<file path="config.mk">
export PLATFORM = ihp-sg13g2
export DESIGN_NAME = vga_timing_gen_flat
export DESIGN_NICKNAME = d
export VERILOG_FILES = /design/src/rtl/vga_timing_gen_if.sv /design/src/rtl/vga_timing_gen.sv /design/src/flat_wrapper.sv
export SDC_FILE = /design/constraint.sdc
export NUM_CORES = 1
export LEC_CHECK = 0
export BUFFER_PORTS_ARGS = -buffer_cell sg13g2_buf_4
export CAP_MARGIN = 20
export CELL_PAD_IN_SITES_DETAIL_PLACEMENT = 0
export CELL_PAD_IN_SITES_GLOBAL_PLACEMENT = 1
export CORE_UTILIZATION = 24
export DETAILED_ROUTE_END_ITERATION = 8
export PLACE_DENSITY = 0.55
export RECOVER_POWER = 50
export SLEW_MARGIN = 20
export SYNTH_ARGS = -nofsm -noshare
export SYNTH_HDL_FRONTEND = slang
export SYNTH_SLANG_ARGS = --single-unit
</file>
<file path="constraint.sdc">
create_clock -name clk60MHz -period 1.4 [get_ports clk60MHz]
set_clock_uncertainty 0.2 [all_clocks]
set_input_delay 0.28 -clock clk60MHz [delete_from_list [all_inputs] [get_ports clk60MHz]]
set_output_delay 0.28 -clock clk60MHz [all_outputs]
set_load 0.01 [all_outputs]
</file>
<file path="src/rtl/vga_timing_gen_if.sv">
// VGA raster bundle passed along the draw-stage chain.
// The generator drives it through the out modport; each consumer reads it through the in modport.
interface vga_if;
   logic [10:0] hcount;
   logic [10:0] vcount;
   logic        hsync;
   logic        vsync;
   logic        hblnk;
   logic        vblnk;
   logic [11:0] rgb;

   modport out (
      output hcount, vcount, hsync, vsync, hblnk, vblnk, rgb
   );

   modport in (
      input hcount, vcount, hsync, vsync, hblnk, vblnk, rgb
   );
endinterface

</file>
<file path="src/rtl/vga_timing_gen.sv">
// VGA raster source: h/v counters with sync/blank flags and line/frame strobes.
// Flags are decoded from the next-count values, so they line up with the counts presented in the same cycle.
module vga_timing_gen #(
   parameter int HOR_ACTIVE = 1024,
   parameter int HOR_FP     = 24,
   parameter int HOR_SYNC   = 136,
   parameter int HOR_BP     = 160,
   parameter int VER_ACTIVE = 768,
   parameter int VER_FP     = 3,
   parameter int VER_SYNC   = 6,
   parameter int VER_BP     = 29
) (
   input  logic clk60MHz,
   input  logic rst_n,
   input  logic en,
   output logic line_start,
   output logic frame_start,
   vga_if.out   out
);

   localparam int HOR_TOTAL = HOR_ACTIVE + HOR_FP + HOR_SYNC + HOR_BP;
   localparam int VER_TOTAL = VER_ACTIVE + VER_FP + VER_SYNC + VER_BP;

   generate
      if (HOR_TOTAL > 2048 || VER_TOTAL > 2048) begin : g_bad_totals
         $error("vga_timing_gen: HOR_TOTAL and VER_TOTAL must not exceed 2048");
      end
   endgenerate

   // Comparisons are done at 12 bits so that a window end of 2048 is still representable.
   localparam logic [11:0] H_LAST       = 12'(HOR_TOTAL - 1);
   localparam logic [11:0] H_BLANK      = 12'(HOR_ACTIVE);
   localparam logic [11:0] H_SYNC_START = 12'(HOR_ACTIVE + HOR_FP);
   localparam logic [11:0] H_SYNC_END   = 12'(HOR_ACTIVE + HOR_FP + HOR_SYNC);
   localparam logic [11:0] V_LAST       = 12'(VER_TOTAL - 1);
   localparam logic [11:0] V_BLANK      = 12'(VER_ACTIVE);
   localparam logic [11:0] V_SYNC_START = 12'(VER_ACTIVE + VER_FP);
   localparam logic [11:0] V_SYNC_END   = 12'(VER_ACTIVE + VER_FP + VER_SYNC);

   logic [10:0] h_cnt;
   logic [10:0] v_cnt;
   logic [10:0] h_next;
   logic [10:0] v_next;
   logic        h_wrap;
   logic        v_wrap;
   logic        hsync_q;
   logic        vsync_q;
   logic        hblnk_q;
   logic        vblnk_q;

   always_comb begin
      h_wrap = ({1'b0, h_cnt} == H_LAST);
      v_wrap = ({1'b0, v_cnt} == V_LAST);
      h_next = h_wrap ? 11'd0 : h_cnt + 11'd1;
      v_next = v_cnt;
      if (h_wrap) begin
         v_next = v_wrap ? 11'd0 : v_cnt + 11'd1;
      end
   end

   // With en low nothing is written, so counts, flags and strobes all hold.
   always_ff @(posedge clk60MHz or negedge rst_n) begin
      if (!rst_n) begin
         h_cnt       <= '0;
         v_cnt       <= '0;
         hsync_q     <= 1'b0;
         vsync_q     <= 1'b0;
         hblnk_q     <= 1'b0;
         vblnk_q     <= 1'b0;
         line_start  <= 1'b0;
         frame_start <= 1'b0;
      end else if (en) begin
         h_cnt       <= h_next;
         v_cnt       <= v_next;
         hblnk_q     <= ({1'b0, h_next} >= H_BLANK);
         hsync_q     <= ({1'b0, h_next} >= H_SYNC_START) && ({1'b0, h_next} < H_SYNC_END);
         vblnk_q     <= ({1'b0, v_next} >= V_BLANK);
         vsync_q     <= ({1'b0, v_next} >= V_SYNC_START) && ({1'b0, v_next} < V_SYNC_END);
         line_start  <= h_wrap;
         frame_start <= h_wrap && v_wrap;
      end
   end

   assign out.hcount = h_cnt;
   assign out.vcount = v_cnt;
   assign out.hsync  = hsync_q;
   assign out.vsync  = vsync_q;
   assign out.hblnk  = hblnk_q;
   assign out.vblnk  = vblnk_q;
   assign out.rgb    = 12'h000;

endmodule

</file>
<file path="src/flat_wrapper.sv">
// flat-port wrapper written by rule: the top's interface ports become plain ports
module vga_timing_gen_flat 
#(
   parameter int HOR_ACTIVE = 1024,
   parameter int HOR_FP     = 24,
   parameter int HOR_SYNC   = 136,
   parameter int HOR_BP     = 160,
   parameter int VER_ACTIVE = 768,
   parameter int VER_FP     = 3,
   parameter int VER_SYNC   = 6,
   parameter int VER_BP     = 29
)
  (clk60MHz, rst_n, en, line_start, frame_start, out_hcount, out_vcount, out_hsync, out_vsync, out_hblnk, out_vblnk, out_rgb);
  vga_if out_i ();
  input  logic clk60MHz;
  input  logic rst_n;
  input  logic en;
  output logic line_start;
  output logic frame_start;
  output wire logic [$bits(out_i.hcount)-1:0] out_hcount;
  output wire logic [$bits(out_i.vcount)-1:0] out_vcount;
  output wire logic [$bits(out_i.hsync)-1:0] out_hsync;
  output wire logic [$bits(out_i.vsync)-1:0] out_vsync;
  output wire logic [$bits(out_i.hblnk)-1:0] out_hblnk;
  output wire logic [$bits(out_i.vblnk)-1:0] out_vblnk;
  output wire logic [$bits(out_i.rgb)-1:0] out_rgb;
  assign out_hcount = out_i.hcount;
  assign out_vcount = out_i.vcount;
  assign out_hsync = out_i.hsync;
  assign out_vsync = out_i.vsync;
  assign out_hblnk = out_i.hblnk;
  assign out_vblnk = out_i.vblnk;
  assign out_rgb = out_i.rgb;
  vga_timing_gen #(.HOR_ACTIVE(HOR_ACTIVE), .HOR_FP(HOR_FP), .HOR_SYNC(HOR_SYNC), .HOR_BP(HOR_BP), .VER_ACTIVE(VER_ACTIVE), .VER_FP(VER_FP), .VER_SYNC(VER_SYNC), .VER_BP(VER_BP)) u_core (.clk60MHz(clk60MHz), .rst_n(rst_n), .en(en), .line_start(line_start), .frame_start(frame_start), .out(out_i));
endmodule
</file>
==> results of run 1 <==
repair_timing:
action	4_1_cts	5_1_grt
endpoints found under the setup margin	3	12
setup buffers	3	8
hold buffers	0	0
gates resized for setup	0	18
pin swaps	2	15
placed cells by master (no fill, tap or decap), types with 7 or more instances in the layout:
cell type	count
dfrbpq_1	20
nand2_1	16
xnor2_1	13
tielo	12
o21ai_1	19
buf_2	7
nand3_1	11
dfrbpq_2	7
nor2_1	10
buf_1	60
buf_4	29
power by group through the flow:
stage	Clock, W	Combinational, W	Sequential (W)
after floorplan	0	0.000134	0.00127
after global placement	0	0.000404	0.00121
after detailed placement	0	0.000399	0.00121
after CTS	0.000327	0.000401	0.00120
after global routing	0.000357	0.000441	0.00121
final	0.000319	0.000399	0.00120
state kept, by name, summed over array words and instances (netlist names):
register / flops
u_core.frame_start: 1
u_core.line_start: 1
u_core.out.hblnk: 1
u_core.out.hcount: 10
u_core.out.hsync: 1
u_core.out.vblnk: 1
u_core.out.vcount: 11
u_core.out.vsync: 1
final cells by class:
type | count | area (um^2)
Clock inverter | 1 | 5.44
Timing Repair Buffer | 95 | 922
Multi-Input combinational cell | 124 | 1320
Inverter | 5 | 27.2
Sequential cell | 27 | 1340
Tie cell | 12 | 87.1
Fill cell | 788 | 7650
Clock buffer | 6 | 79.8
worst paths after layout:
path,to,depth (start not counted)
setup / recovery,u_core.out.vcount[9],7
max in group asynchronous,u_core.out.vcount[0],3
hold reg to reg,u_core.out.vblnk,2
hold / removal,u_core.out.vblnk,2
min in group asynchronous,u_core.out.hblnk,1
setup reg to reg,u_core.out.vcount[9],7
through the flow:
step           std cells  setup WS, ns  utilization [%]  hold WS, ns  cell area [um^2]
2_1_floorplan        188       -0.0528                -       0.0855              2910
3_3_place_gp         252       -0.0102             31.4       0.0909              3590
3_5_place_dp         252      -0.00532             31.4       0.0879              3590
4_1_cts              262       -0.0107             32.4       0.0943              3700
5_1_grt              270       -0.0957             33.0        0.143              3780
6_report             270      -0.00884             33.0       0.0898              3780
layer usage:
layer | vias up | global-route usage, % | part of all wire (%)
Metal5 | - | 0 | 0
Metal4 | 0 | 0 | 0.19
Metal3 | 6 | 7.70 | 49
Metal2 | 646 | 10.0 | 51
Metal1 | 799 | - | -
critical path, cell delays in order (launching register included):
cell and delay (ns):
dfrbpq_1 0.19, and4_2 0.19, and4_2 0.20, and4_2 0.21, buf_1 0.09, a21oi_2 0.06
o21ai_1 0.10, o21ai_1 0.06
logic make-up (layout without fill, tap and decap cells):
kind of cell    Yosys count  in the layout
simple gates             75             75
compound gates           32             32
flops                    27             27
buf+inv                  25            107
xor+xnor                 15             15
mux                       2              2
other cells               1             12
==> results.cfg, run 1 <==
[global_routing]
first_global_vias = 1566
grt_remaining_overflow = 0
grt_start_max_net_pins = 9
grt_pass1_wl_mm = 9.96
antenna_found_initial = 0
track_usage_pct = 4.37

[synth]
ys_warn_count = 1
synth-seq-cells = 27
synthCells = 177
synth_compound_area_share_pct = 11.3
synth_xor_area_share_pct = 7.73
synth_top_area_share_pct = 47.0
synth_cell_type_count = 29
syn_area_per_cell_um2 = 15.9
muxShareOfSynthArea_pct = 1.29
ys_top_cells_by_area = dfrbpq_1 47%, xnor2_1 6.7%, o21ai_1 6.1%, nand2_1 4.4%, buf_1 3.6%
yosysMostFrequentCell = dfrbpq_1
syn_area_um2 = 2820
ys_seq_area_share_pct = 47.0
synth_comb_area_leader = simple AND/OR/NAND/NOR gates
synthSimpleGateAreaFrac_pct = 25.3
synth_common_cells = 27 x dfrbpq_1, 19 x o21ai_1, 17 x nand2_1
synth_area_leader_cell = dfrbpq_1
synth-main-ff-cell = dfrbpq_1

[clocking]
clkTransAtPathRegs_ns = 0.06
clock-root-buffer = buf_4
clock_latency_ns = 0.20
tritoncts = done
clock_path_buffers = 2
numCtsBuffers = 5
cts-htree-levels = 2
clock-sinks = 27

[pwr]
p_clk_share_pct = 16.6
p_sw_w = 0.000406
cellPowerDensity_nw_per_um2 = 508
power_w = 0.00192
power_frac_comb_pct = 20.8
seq_power_share_pct = 62.6
ir_drop_v = 0.00346
netSwitchingFraction_pct = 21.1
leakagePower_nw = 491
intPower_w = 0.00151

[sta]
setup_tns_ns = -0.0115
slew_violations = 0
drv_fanout = 0
max_freq_ghz = 0.710
finalHoldViolations = 0
rsz0062_at_grt = true
setup_slack_ns = -0.00884
finalSetupViolCount = 3
tightest_slew_ns = 0.227
slew_headroom_pct = 90.9
period_minus_slack_ns = 1.41
finalCritPeriodShare_pct = 101

[route]
drt_wl_total_mm = 6.27
drtIter0Drc = 44
vias = 1451
vias_per_cell = 5.37
detail-route-antenna-nets = 0
wl_per_cell_um = 23.2
first_pass_iters = 4
route.metal4.wl_um = 12
dr_wl_metal3_mm = 3.06
wl_metal2_mm = 3.20
post-route-drc-count = 0

[run_status]
status = complete, but fails checks
violations = setup timing

[worst_setup_path]
cp_max_fo = 5
rrSetupSlack_ns = -0.009
cp.required_ns = 1.29
crit-reg2reg-launch = u_core.out.vcount[3]
critPathArrivalTime_ns = 1.30
cp-start-kind = flip-flop
end_kind = flip-flop
critPathKind = reg2reg
crit_start = u_core.out.vcount[3]

[place]
io_buffer_count = 30
gp_congestion = 0.496
dp_hpwl_mm = 4.99

[cells_and_area]
syn_to_final_growth_pct = 34.1
layout-drive-gt1-share_pct = 21.1
antenna_cells = 0
fin_nets = 273

[floorplanning]
die_x_um = 143
initial_core_util_pct = 24.6
core_area_um2 = 11400
ios = 43
num_rows = 28
die_h_um = 143
n_tap_cell = 0
dieArea_um2 = 20500

[worst_hold_path]
hold_class = reg2reg
hold_start = u_core.out.vblnk

[flow_run]
cap_violations = 0
Note: power is estimated with default switching activity, not from simulation.
==> inputs of run 2 (changes only) <==
--- a/config.mk
+++ b/config.mk
@@ -10,6 +10,7 @@
 export CELL_PAD_IN_SITES_DETAIL_PLACEMENT = 0
 export CELL_PAD_IN_SITES_GLOBAL_PLACEMENT = 1
 export CORE_UTILIZATION = 24
+export CTS_BUF_LIST = sg13g2_buf_2
 export DETAILED_ROUTE_END_ITERATION = 8
 export PLACE_DENSITY = 0.55
 export RECOVER_POWER = 50
==> run 2 against run 1 <==
Core utilization fell by 0.24 points. The run still ends with setup timing unresolved. Critical path depth fell by 1. Via count fell by 0.69%. Wire length fell by 0.32%. Global-route usage barely moved. Sequential share of layout area rose by 0.26 points. Clock-buffer cell count did not move.
==> results.cfg, run 2 (synthesized netlist as in run 1, its figures left out) <==
[run_status]
status = complete, but fails checks
violations = setup timing

[pwr]
intPower_w = 0.00145
ir_drop_v = 0.00343
p_clk_share_pct = 14.0
p_sw_w = 0.000403
cellPowerDensity_nw_per_um2 = 494
netSwitchingFraction_pct = 21.7
seq_power_share_pct = 64.4
power_w = 0.00185
leakagePower_nw = 491
power_frac_comb_pct = 21.6

[floorplanning]
num_rows = 28
initial_core_util_pct = 24.6
dieArea_um2 = 20500
ios = 43
die_h_um = 143
die_x_um = 143
core_area_um2 = 11400
n_tap_cell = 0

[place]
pre_cts_slack_ns = -0.00532
io_buffer_count = 30
dp_cells = 252
gp_congestion = 0.496
dp_hpwl_mm = 4.99
placed_cell_area_um2 = 3590

[worst_setup_path]
crit_path_cell_trace = and4_2 > and4_2 > nand4_1 > a221oi_1 > o21ai_1 > o21ai_1
critPathArrivalTime_ns = 1.29
end_kind = flip-flop
crit-reg2reg-launch = u_core.out.vcount[3]
critical_path_buf_inv_count = 0
rrSetupSlack_ns = -0.0008
cp_max_fo = 5
cp_top_family = simple AND/OR/NAND/NOR gates
cp_slowest_cell = dfrbpq_1
cp-start-kind = flip-flop
r2r-end = u_core.out.vblnk
path_depth = 6
cp.required_ns = 1.29
critPathKind = reg2reg
rr_worst_depth = 6
cp_slowest_stage_delay_ns = 0.20

[global_routing]
antenna_found_initial = 0
first_global_vias = 1567
track_usage_pct = 4.38
grt_remaining_overflow = 0
grt_pass1_wl_mm = 9.96
grt_start_max_net_pins = 9

[clocking]
tritoncts = done
clock_path_buffers = 2
cts-htree-levels = 2
numCtsBuffers = 5
cts_hold_buf = 0
clock_latency_ns = 0.22
clock-sinks = 27
clock-root-buffer = buf_2
clkTransAtPathRegs_ns = 0.07

[cells_and_area]
antenna_cells = 0
regArea_um2 = 1340
largest_reg_flops = 11
fin_nets = 272
layout_commonest_cell = buf_1
layout-drive-gt1-share_pct = 22.3
multi_input_area_um2 = 1330
instances_no_fill = 269
design_area_um2 = 3750
fillers = 791
final_cell_mix = 59 x buf_1, 25 x buf_4, 20 x dfrbpq_1, 19 x o21ai_1, 15 x nand2_1
syn_to_final_growth_pct = 33.1

[route]
detail-route-antenna-nets = 0
drtIter0Drc = 37
first_pass_iters = 4
wl_per_cell_um = 23.2
vias = 1441
drt_wl_total_mm = 6.25
vias_per_cell = 5.36
post-route-drc-count = 0

[sta]
finalCritPeriodShare_pct = 100
setup_slack_ns = -0.000798
slew_violations = 0
finalHoldViolations = 0
drv_fanout = 0
tightest_slew_ns = 0.230
slew_headroom_pct = 90.8
period_minus_slack_ns = 1.40
finalSetupViolCount = 2
max_freq_ghz = 0.714
rsz0062_at_grt = true
setup_tns_ns = -0.00155

[worst_hold_path]
hold_class = reg2reg
holdPathEnd = u_core.out.vblnk
hold_depth = 2
hold_start = u_core.out.vblnk

[flow_run]
cap_violations = 0
## run 2: worst max-delay path by stage
stage	start	to	slack (ns)
floorplan	u_core.out.vcount[1]	u_core.out.vcount[10]	-0.05
global placement	u_core.out.vcount[1]	u_core.out.vcount[9]	-0.01
detailed placement	u_core.out.vcount[2]	u_core.out.vcount[10]	-0.005
CTS	u_core.out.vcount[3]	u_core.out.vcount[10]	-0.009
global route	u_core.out.hblnk	u_core.out.vcount[9]	-0.11
finish	u_core.out.vcount[3]	u_core.out.vblnk	-0.0008
## run 2: per-layer routing
layer   global-route usage (%)  wire length, um  vias to the layer above
Metal2                    10.0             3240                      636
Metal1                       -                -                      799
Metal4                       0               17                        0
Metal5                       0                0                        -
Metal3                    7.71             2990                        6
## run 2: tightest hold or removal path, delay by kind of cell (launching register included)
kind	cells	cell delay, ns
AO/OA/AOI/OAI	1	0.04
flip-flops	1	0.20
AND/OR/NAND/NOR	1	0.04
## run 2: layout make-up
type / count / area share (%)
Timing Repair Buffer: 94 / 24.3
Sequential cell: 27 / 35.6
Clock inverter: 1 / 0.145
Multi-Input combinational cell: 124 / 35.4
Tie cell: 12 / 2.32
Inverter: 5 / 0.726
Clock buffer: 6 / 1.45
## run 2: through the flow
step	hold slack, ns	utilization (%)
floorplan	0.0855	-
CTS	0.0693	32.2
global placement	0.0909	31.4
detailed placement	0.0879	31.4
global route	0.152	32.8
finish	0.0993	32.8
## run 2: what timing repair did
item	CTS	global route
resized for setup	1	18
endpoints found under the hold margin	0	0
setup buffers	3	7
pin swaps	2	12
endpoints found under the setup margin	6	12
## run 2: power groups by stage
stage / Sequential [W] / Clock (W) / Combinational [W]
finish: 0.00119 / 0.000259 / 0.000401
floorplan: 0.00127 / 0 / 0.000134
global placement: 0.00121 / 0 / 0.000404
global route: 0.00120 / 0.000296 / 0.000441
detailed placement: 0.00121 / 0 / 0.000399
CTS: 0.00119 / 0.000268 / 0.000401
